===== config.mk =====
export PLATFORM = ihp-sg13g2
export DESIGN_NAME = fetch_unit
export DESIGN_NICKNAME = d
export VERILOG_FILES = /design/src/rtl/fetch_unit.sv
export SDC_FILE = /design/constraint.sdc
export NUM_CORES = 1
export LEC_CHECK = 0
export BUFFER_PORTS_ARGS = -buffer_cell sg13g2_buf_2
export CAP_MARGIN = 20
export CORE_MARGIN = 24
export CORE_UTILIZATION = 35
export CTS_CLUSTER_SIZE = 4
export DETAILED_ROUTE_END_ITERATION = 12
export PLACE_DENSITY = 0.54
export REMOVE_ABC_BUFFERS = 1
export SYNTH_ARGS = -nofsm -noshare
export SYNTH_HDL_FRONTEND = slang
export SYNTH_SLANG_ARGS = --single-unit

===== constraint.sdc =====
create_clock -name clk_i -period 10.8 [get_ports clk_i]
set_clock_uncertainty 0.15 [all_clocks]
set_input_delay 2.16 -clock clk_i [delete_from_list [all_inputs] [get_ports clk_i]]
set_output_delay 2.16 -clock clk_i [all_outputs]
set_load 0.01 [all_outputs]

===== src/rtl/fetch_unit.sv =====
// Instruction fetch front end: PC register, combinational instruction memory access,
// and a 2-entry {pc, instruction} buffer feeding decode, with redirect and alignment fault.
module fetch_unit #(
   parameter logic [31:0] RESET_PC = 32'h0000_0000
) (
   input  logic        clk_i,
   input  logic        reset_i,
   output logic [31:0] imem_address_o,
   input  logic [31:0] imem_instruction_i,
   input  logic        redirect_valid_i,
   input  logic [31:0] redirect_target_i,
   input  logic        id_ready_i,
   output logic        id_valid_o,
   output logic [31:0] id_instruction_o,
   output logic [31:0] id_pc_o,
   output logic        misaligned_fault_o,
   output logic [31:0] fetch_count_o
);

   logic [31:0] pc_q, pc_d;
   logic [1:0]  count_q, count_d;
   logic [31:0] headPc_q, headPc_d;
   logic [31:0] headInstr_q, headInstr_d;
   logic [31:0] tailPc_q, tailPc_d;
   logic [31:0] tailInstr_q, tailInstr_d;
   logic        fault_q, fault_d;
   logic [31:0] fetchCount_q, fetchCount_d;
   logic        pop;
   logic        push;

   // The buffer is a two-slot shift structure: the head slot always feeds decode.
   always_comb begin
      pc_d         = pc_q;
      count_d      = count_q;
      headPc_d     = headPc_q;
      headInstr_d  = headInstr_q;
      tailPc_d     = tailPc_q;
      tailInstr_d  = tailInstr_q;
      fault_d      = fault_q;
      fetchCount_d = fetchCount_q;

      pop  = (count_q != 2'd0) && id_ready_i;
      push = !redirect_valid_i && !fault_q && ((count_q != 2'd2) || pop);

      if (redirect_valid_i) begin
         count_d = 2'd0;
         pc_d    = {redirect_target_i[31:2], 2'b00};
         fault_d = |redirect_target_i[1:0];
      end else begin
         if (push) begin
            pc_d         = pc_q + 32'd4;
            fetchCount_d = fetchCount_q + 32'd1;
         end
         case ({push, pop})
            2'b11: begin
               if (count_q == 2'd2) begin
                  headPc_d    = tailPc_q;
                  headInstr_d = tailInstr_q;
                  tailPc_d    = pc_q;
                  tailInstr_d = imem_instruction_i;
               end else begin
                  headPc_d    = pc_q;
                  headInstr_d = imem_instruction_i;
               end
            end
            2'b10: begin
               if (count_q == 2'd0) begin
                  headPc_d    = pc_q;
                  headInstr_d = imem_instruction_i;
               end else begin
                  tailPc_d    = pc_q;
                  tailInstr_d = imem_instruction_i;
               end
               count_d = count_q + 2'd1;
            end
            2'b01: begin
               headPc_d    = tailPc_q;
               headInstr_d = tailInstr_q;
               count_d     = count_q - 2'd1;
            end
            default: ;
         endcase
      end
   end

   always_ff @(posedge clk_i or posedge reset_i) begin
      if (reset_i) begin
         pc_q         <= RESET_PC;
         count_q      <= 2'd0;
         headPc_q     <= 32'd0;
         headInstr_q  <= 32'd0;
         tailPc_q     <= 32'd0;
         tailInstr_q  <= 32'd0;
         fault_q      <= 1'b0;
         fetchCount_q <= 32'd0;
      end else begin
         pc_q         <= pc_d;
         count_q      <= count_d;
         headPc_q     <= headPc_d;
         headInstr_q  <= headInstr_d;
         tailPc_q     <= tailPc_d;
         tailInstr_q  <= tailInstr_d;
         fault_q      <= fault_d;
         fetchCount_q <= fetchCount_d;
      end
   end

   assign imem_address_o     = pc_q;
   assign id_valid_o         = (count_q != 2'd0);
   assign id_pc_o            = headPc_q;
   assign id_instruction_o   = headInstr_q;
   assign misaligned_fault_o = fault_q;
   assign fetch_count_o      = fetchCount_q;

endmodule

# Word level (Yosys, flattened, before mapping)
# Cells that the tools add are included.
# totals
regBits	195
output_inout_bits	130
in_bits	68
# op_classes
reduce_logical	16
bitwise_logic	1
n_eq_ne	8
add_sub_neg	4
muxes	16
# ops
operator	count
$mux 32	10
$pmux 32 s3	2
$pmux 32 s2	2
$add 32x1->32 const B	1
$add 32x3->32 const B	1
$ne 2x2->1 const B	4
$eq 2x2->1 const B	3
$reduce_bool 2->1	3
$reduce_bool 3->1	2
$pmux 2 s2	1
$reduce_and 4->1	1
$logic_and 1x1->1	3
$reduce_and 3->1	1
$add 2x1->2 const B	1
$eq 2x1->1 const B	1
$logic_not 1->1	2
$logic_not 2->1	1
$mux 2	1
$reduce_and 2->1	1
$reduce_or 2->1	1
$sub 2x1->2 const B	1
$logic_or 1x1->1	1
$not 1->1	1

# Logic depth before layout (Yosys ltp)
# Gate-level depths: netlist (run 1).
# logic_depth
word_depth	7
mapped_depth	8
mapped_depth_nobuf	5

# Least setup slack after synthesis (run 1)
# No wires, ideal clock.
# synth_timing
path_type	input -> register
start	input id_ready_i
end	register headPc_q[11] (netlist: id_pc_o[11])
n_path_buf	3
slack_ns	7.519
path_stages	7
t_arrival_ns	3.009
cell_sequence	buf_4 and2_1 a21o_1 buf_4 buf_2 mux2_2 mux2_1
# synth_between
elab_chain_len	6
# synth_lines
element	line_no	rtl
start, declared	12	input logic id_ready_i,
$logic_and 1x1->1 (*)	42	pop = (count_q != 2'd0) && id_ready_i;
$logic_or 1x1->1	43	push = !redirect_valid_i && !fault_q && ((count_q != 2'd2) || pop);
$logic_and 1x1->1	43	
$eq 2x2->1 / $eq 2x1->1 (equally long branches)	54	case ({push, pop})
$ne 2x2->1 (no line) / $reduce_bool 3->1 (equally long branches)	--	
$reduce_and 3->1 (no line)	--	
end signal, assigned	99	headPc_q <= headPc_d;
end, declared	22	logic [31:0] headPc_q, headPc_d;
# Every way passes the cells marked *; elsewhere a longest branch is shown, timed or not.
# A chain may end at the register's enable or synchronous reset.

# Worst setup path in the final report (run 1)
# layout_timing
start	input redirect_valid_i
end	register tailInstr_q[25]
# layout_between
elab_chain_len	6
# layout_lines
element	line_no	rtl
start, declared	10	input logic redirect_valid_i,
$logic_not 1->1	43	
$logic_and 1x1->1 (2 in a row)	43	
$eq 2x2->1	54	
$ne 2x2->1 (no line) / $reduce_bool 2->1 (equally long branches)	--	
$reduce_and 4->1 (no line)	--	
end signal, assigned	102	tailInstr_q <= tailInstr_d;
end, declared	25	logic [31:0] tailInstr_q, tailInstr_d;
# Several ways; a longest one is shown, not always the timed one.

==> impl_results.md, run 1 <==
- Status: complete, but fails checks
- Failing checks: fanout limit
- Max-fanout violation count: 1
- Well Taps: 0
- Post-DP HPWL: 28,420 um
- Yosys cell types: 38
- Largest net degree at the start of global routing: 17
- Power Density: 114.1 mW/mm2
- Utilization after layout: 0.4198
- Final Cycle Share: 0.4024
- P_int: 1820 uW
- WHS: 130.1 ps
- Diode count: 0
- Synth-to-Final Area Change: 18.22%
- Placed Cells: 981
- Clock slew at reported path FFs: 30 ps
- Slew HR: 0.7600
- Worst EP arrival: 4460 ps
- CTS Buffer Depth: 3
- Critical Path RT: 10,910 ps
- Mapped Area: 0.01667 mm2
- Drt first pass iters: 4
- Total grt overflow: 0
- Ports: 198
- # Post-CTS Setup Buffers: 0
- Via-to-Cell Ratio: 6.136
- Via count: 6,339
- Worst skew pair latency: 380 ps
- Gate Count Post-Synth: 768
- Worst slew pin tran: 601.8 ps
- Max Transition Viols Final: 0
- Port bufs: 193
- Die Width: 266.3 um
- Simple-gate share of the synthesized area: 0.1173
- Clock share of power: 0.296
- Syn Area/Cell: 21.71 um2
- Final setup vio count: 0
- Wire per inst: 35.13 um
- Metal2 Wirelength: 18,280 um
- Total CTS buffers: 49
- Die height: 266.3 um
- Mux cell area share after synthesis: 0.1950
- Post-cts hold buffer count: 0
- First-pass GRT wire length: 53,370 um
- Final nets: 1,100
- Clk root buf: buf_8
- CTS H-tree lvls: 5
- Synth Register Bits: 189
- Worst Setup End Kind: flip-flop
- Crit Path Max Fanout: 8
- TritonCTS clock tree: built
- Largest family of logic cells by synthesized area: multiplexers
- Initial antenna violation count: 0
- DRC: 0
- GRT Overall Usage: 0.06749
- Finished Layout Cells: 1,033
- Vias in the first global route: 7,002
- Post-CTS sizing: 0
- Fmax: 230.1 MHz
- Fin. Hold Viols: 0
- Period minus WS final: 4346 ps
- Final TNS setup: 0 ps
- Register area share after synthesis: 0.5554
- Post-synthesis compound-gate area fraction: 0.04284
- Worst min path class: reg2reg
- WL Metal4: 330 um
- XOR/XNOR share of the synthesized area: 0.03134
- Startpoint Class: primary input
- Initial Util: 0.3551
- Initial DRC Count: 261
- Unrepaired setup endpoints after global routing: no
- Share of cells above drive strength 1: 0.2488
- Gp weighted congestion: 0.5325
- Max-cap violations: 0
- Core outline area: 0.04695 mm2
- Power share of the combinational group: 0.136
- Net Sw Frac: 0.1896
- Sequential share of power: 0.568
- Final WL: 36,290 um
- Crit Path Category: in2reg
- Sw power: 426.3 uW
- Leak pwr: 1.827 uW
- Post-route ant nets: 0
- Area of the die: 0.07089 mm2
- Rows: 57
- Worst vdd ir: 0.001941 V
- Ys Warns: 1
- Metal3 wire length: 17,680 um
- Sink Count: 189
## routing by layer
metal / up-vias / part of all wire / global-route usage
Metal3: 43 / 0.49 / 0.1174
Metal5: - / 0 / 0
Metal4: 0 / 0.0091 / 0
Metal1: 3378 / - / -
Metal2: 2918 / 0.50 / 0.1562
## placed cells by master, fill, tap and decap left out, drive strengths merged, types with 10 or more instances in the layout
master and count:
a22oi 16, a21oi 20, xnor2 26, inv 18, nand2b 10, dfrbpq 189
and4 10, nand3 32, o21ai 36, buf 328, nand4 24, nor3 13
nor2 25, xor2 10, mux2 179, nand2 52
## cells by family (layout without fill, tap and decap cells)
group	after synthesis	in the layout
simple gates	205	205
other cells	1	4
xor+xnor	36	36
mux	179	179
buf+inv	84	346
compound gates	74	74
flops	189	189
## registers in the layout, indices dropped and copies added, names as in the netlist
register / flops
fetch_count_o: 32
id_instruction_o: 32
tailInstr_q: 32
id_pc_o: 30
imem_address_o: 30
tailPc_q: 30
count_q: 2
misaligned_fault_o: 1
## final cells by class
class | count | area, um2
Sequential cell | 189 | 9259
Inverter | 15 | 81.65
Clock inverter | 3 | 16.33
Timing Repair Buffer | 279 | 2375
Tie cell | 4 | 29.03
Clock buffer | 49 | 1504
Fill cell | 2817 | 27240
Multi-Input combinational cell | 494 | 6445
## worst paths after layout
kind | from | to | slack (ps) | cells past startpoint
worst max-delay path | redirect_valid_i | tailInstr_q[25] | 6450 | 10
worst min register to register | fetch_count_o[31] | fetch_count_o[31] | 130 | 1
worst max register to register | count_q[0] | tailInstr_q[25] | 8250 | 8
worst min-delay path | fetch_count_o[31] | fetch_count_o[31] | 130 | 1
min in group asynchronous | reset_i | tailInstr_q[0] | 2080 | 3
max in group asynchronous | reset_i | fetch_count_o[20] | 7180 | 8
## power groups by stage
stage / logic, uW / clock network [uW] / registers, uW
finish: 305 / 665 / 1280
floorplan: 162 / 0 / 1300
CTS: 315 / 674 / 1280
detailed placement: 313 / 0 / 1290
global placement: 312 / 0 / 1290
global route: 338 / 708 / 1300
## Yosys cell counts (all sizes together)
cell / instances / area, um2
a22oi: 16 / 173.6
inv: 15 / 81.65
tielo: 1 / 7.258
mux2: 179 / 3251
a21oi: 20 / 186.9
nor2b: 8 / 76.20
or4: 2 / 29.03
xor2: 10 / 145.2
and3: 4 / 50.80
nand3: 32 / 290.3
nand2b: 10 / 90.72
nand3b: 3 / 38.10
xnor2: 26 / 377.4
nor2: 25 / 192.3
or2: 4 / 36.29
or3: 4 / 50.80
o21ai: 36 / 326.6
nand2: 52 / 381.0
a221oi: 1 / 14.52
nor4: 7 / 108.9
dfrbpq: 189 / 9259
and4: 10 / 147.0
and2: 7 / 63.50
nor3: 13 / 139.7
a21o: 1 / 12.70
nand4: 24 / 261.3
buf: 69 / 880.0
## metrics by stage
stage | instance area, um2 | setup WS [ps] | total power [uW]
after global placement | 18190 | 6177 | 1599
after floorplan | 15810 | 5075 | 1461
final | 19710 | 6454 | 2248
after CTS | 19710 | 6410 | 2269
after detailed placement | 18190 | 5987 | 1601
after global routing | 19710 | 6173 | 2343
## worst max-delay path, cell delays in order
cell     delay (ps)
buf_2            90
buf_1           150
nor2_2          130
o21ai_1         250
nor3_2          390
buf_1           310
buf_1           230
buf_1           240
buf_1           270
mux2_1          220
Note: power is estimated with default switching activity, not from simulation.
==> run 2, diff against run 1 <==
PLACE_DENSITY = 0.57   (was 0.54)
clock period = 3.9 ns   (was 10.8 ns; I/O delays follow)
==> run 2 against run 1 <==
Net effect: highest routed layer is now Metal5; register-to-register slack got worse by 6400 ps; worst setup slack got worse by 4800 ps; clock power rose to 2.8 times the previous value; global-route usage fell by 0.16 points; non-clock buffer count rose by 5; cell count rose by 0.48%; the run still ends with fanout limit unresolved; via count rose by 1.3%; critical path depth fell by 1; sequential share of layout area fell by 0.11 points; wire length fell by 1.5%.
==> impl_results.md, run 2 (synthesis results as in run 1) <==
- Port bufs: 193
- Critical Path RT: 4010 ps
- Unrepaired setup endpoints after global routing: no
- Slew HR: 0.7571
- Register-to-Register Path Depth: 6
- Metal2 Wirelength: 17,290 um
- Register area: 0.009259 mm2
- Worst min path class: reg2reg
- Via-to-Cell Ratio: 6.188
- # Post-CTS Setup Buffers: 0
- Fin. Hold Viols: 0
- Initial antenna violation count: 0
- Max-fanout violation count: 1
- Leak pwr: 1.830 uW
- Power Density: 314.7 mW/mm2
- Dpl ws: 1263 ps
- Status: complete, but fails checks
- CTS H-tree lvls: 5
- Ports: 198
- Net Sw Frac: 0.1889
- Sequential share of power: 0.570
- Rows: 57
- Worst vdd ir: 0.004631 V
- Area of the die: 0.07089 mm2
- Gp weighted congestion: 0.5262
- Via count: 6,423
- Wire per inst: 34.44 um
- Total CTS buffers: 49
- Startpoint Class: primary input
- Multi-input gate area: 0.006445 mm2
- Post-route cell area: 0.01976 mm2
- P_int: 5040 uW
- CTS Buffer Depth: 3
- Drt first pass iters: 4
- Clock share of power: 0.294
- GRT Overall Usage: 0.06587
- Max-cap violations: 0
- Die height: 266.3 um
- Diode count: 0
- Post-route ant nets: 0
- Final Cycle Share: 0.5697
- Sw power: 1175 uW
- Most common cell after layout, fill and taps aside: buf_2
- Worst EP arrival: 2330 ps
- Well Taps: 0
- Final nets: 1,105
- Final WL: 35,750 um
- Final-layout fill cell count: 2,793
- Worst skew pair latency: 370 ps
- First-pass GRT wire length: 52,250 um
- Most frequent cells in the layout: 198 x buf_2, 189 x dfrbpq_1, 177 x mux2_1
- Final setup vio count: 0
- Top routing layer in use: Metal5
- Post-DP HPWL: 28,090 um
- TritonCTS clock tree: built
- WHS: 134.6 ps
- Share of cells above drive strength 1: 0.2524
- Post-Place Cell Area: 0.01823 mm2
- Total grt overflow: 0
- Worst slew pin tran: 609.0 ps
- Worst Setup End Kind: flip-flop
- Metal3 wire length: 17,760 um
- Initial Util: 0.3551
- WL Metal4: 654 um
- Synth-to-Final Area Change: 18.49%
- Max Transition Viols Final: 0
- Clk root buf: buf_8
- Clock slew at reported path FFs: 30 ps
- DRC: 0
- Utilization after layout: 0.4207
- Sink Count: 189
- Failing checks: fanout limit
- Hold path cells: 1
- Fmax: 450.1 MHz
- Die Width: 266.3 um
- Total power: 6217 uW
- Largest net degree at the start of global routing: 17
- Initial DRC Count: 218
- Core outline area: 0.04695 mm2
- Post-cts hold buffer count: 0
- Power share of the combinational group: 0.136
- Vias in the first global route: 6,926
- Post-CTS sizing: 0
- Period minus WS final: 2222 ps
- Setup slack after layout: 1678 ps
- Crit Path Max Fanout: 8
- Crit Path Category: in2reg
==> run 2: final timing paths <==
kind,startpoint,end,slack (ps)
worst max-delay path,redirect_valid_i,id_pc_o[11],1680
worst min-delay path,fetch_count_o[27],fetch_count_o[27],130
worst max register to register,count_q[0],id_instruction_o[4],1860
worst min register to register,fetch_count_o[27],fetch_count_o[27],130
max in group asynchronous,reset_i,tailPc_q[22],2000
min in group asynchronous,reset_i,tailInstr_q[20],640
==> run 2: through the flow <==
step           cells  TNS [ps]
3_3_place_gp     986         0
4_1_cts         1038         0
2_1_floorplan    702    -84070
3_5_place_dp     986         0
5_1_grt         1038         0
6_report        1038         0
==> run 2: metal layers <==
| metal | vias up | track usage |
|---|---|---|
| Metal1 | 3397 | - |
| Metal2 | 2937 | 0.1473 |
| Metal3 | 87 | 0.1186 |
| Metal4 | 2 | 0 |
| Metal5 | - | 0 |
==> run 2: area by class of cell <==
| type | count | share of cell area |
|---|---|---|
| clock buffers | 49 | 0.07614 |
| clock inverters | 3 | 0.0008266 |
| inverters | 15 | 0.004133 |
| multi-input cells | 494 | 0.3262 |
| flip-flops and latches | 189 | 0.4687 |
| tie cells | 4 | 0.001470 |
| repair buffers | 284 | 0.1225 |
==> run 2: power groups by stage <==
stage,Combinational [uW],Sequential [uW],Clock (uW)
after floorplan,448,3600,0
after global placement,862,3560,0
after detailed placement,869,3570,0
after CTS,873,3550,1860
after global routing,935,3590,1950
final,846,3540,1830
==> run 2: critical path, cell delays in order <==
cell    delay [ps]
buf_2          110
buf_1          150
or2_1          120
a21o_1         210
buf_1          270
buf_1          150
buf_1          180
mux2_2         230
mux2_1         120
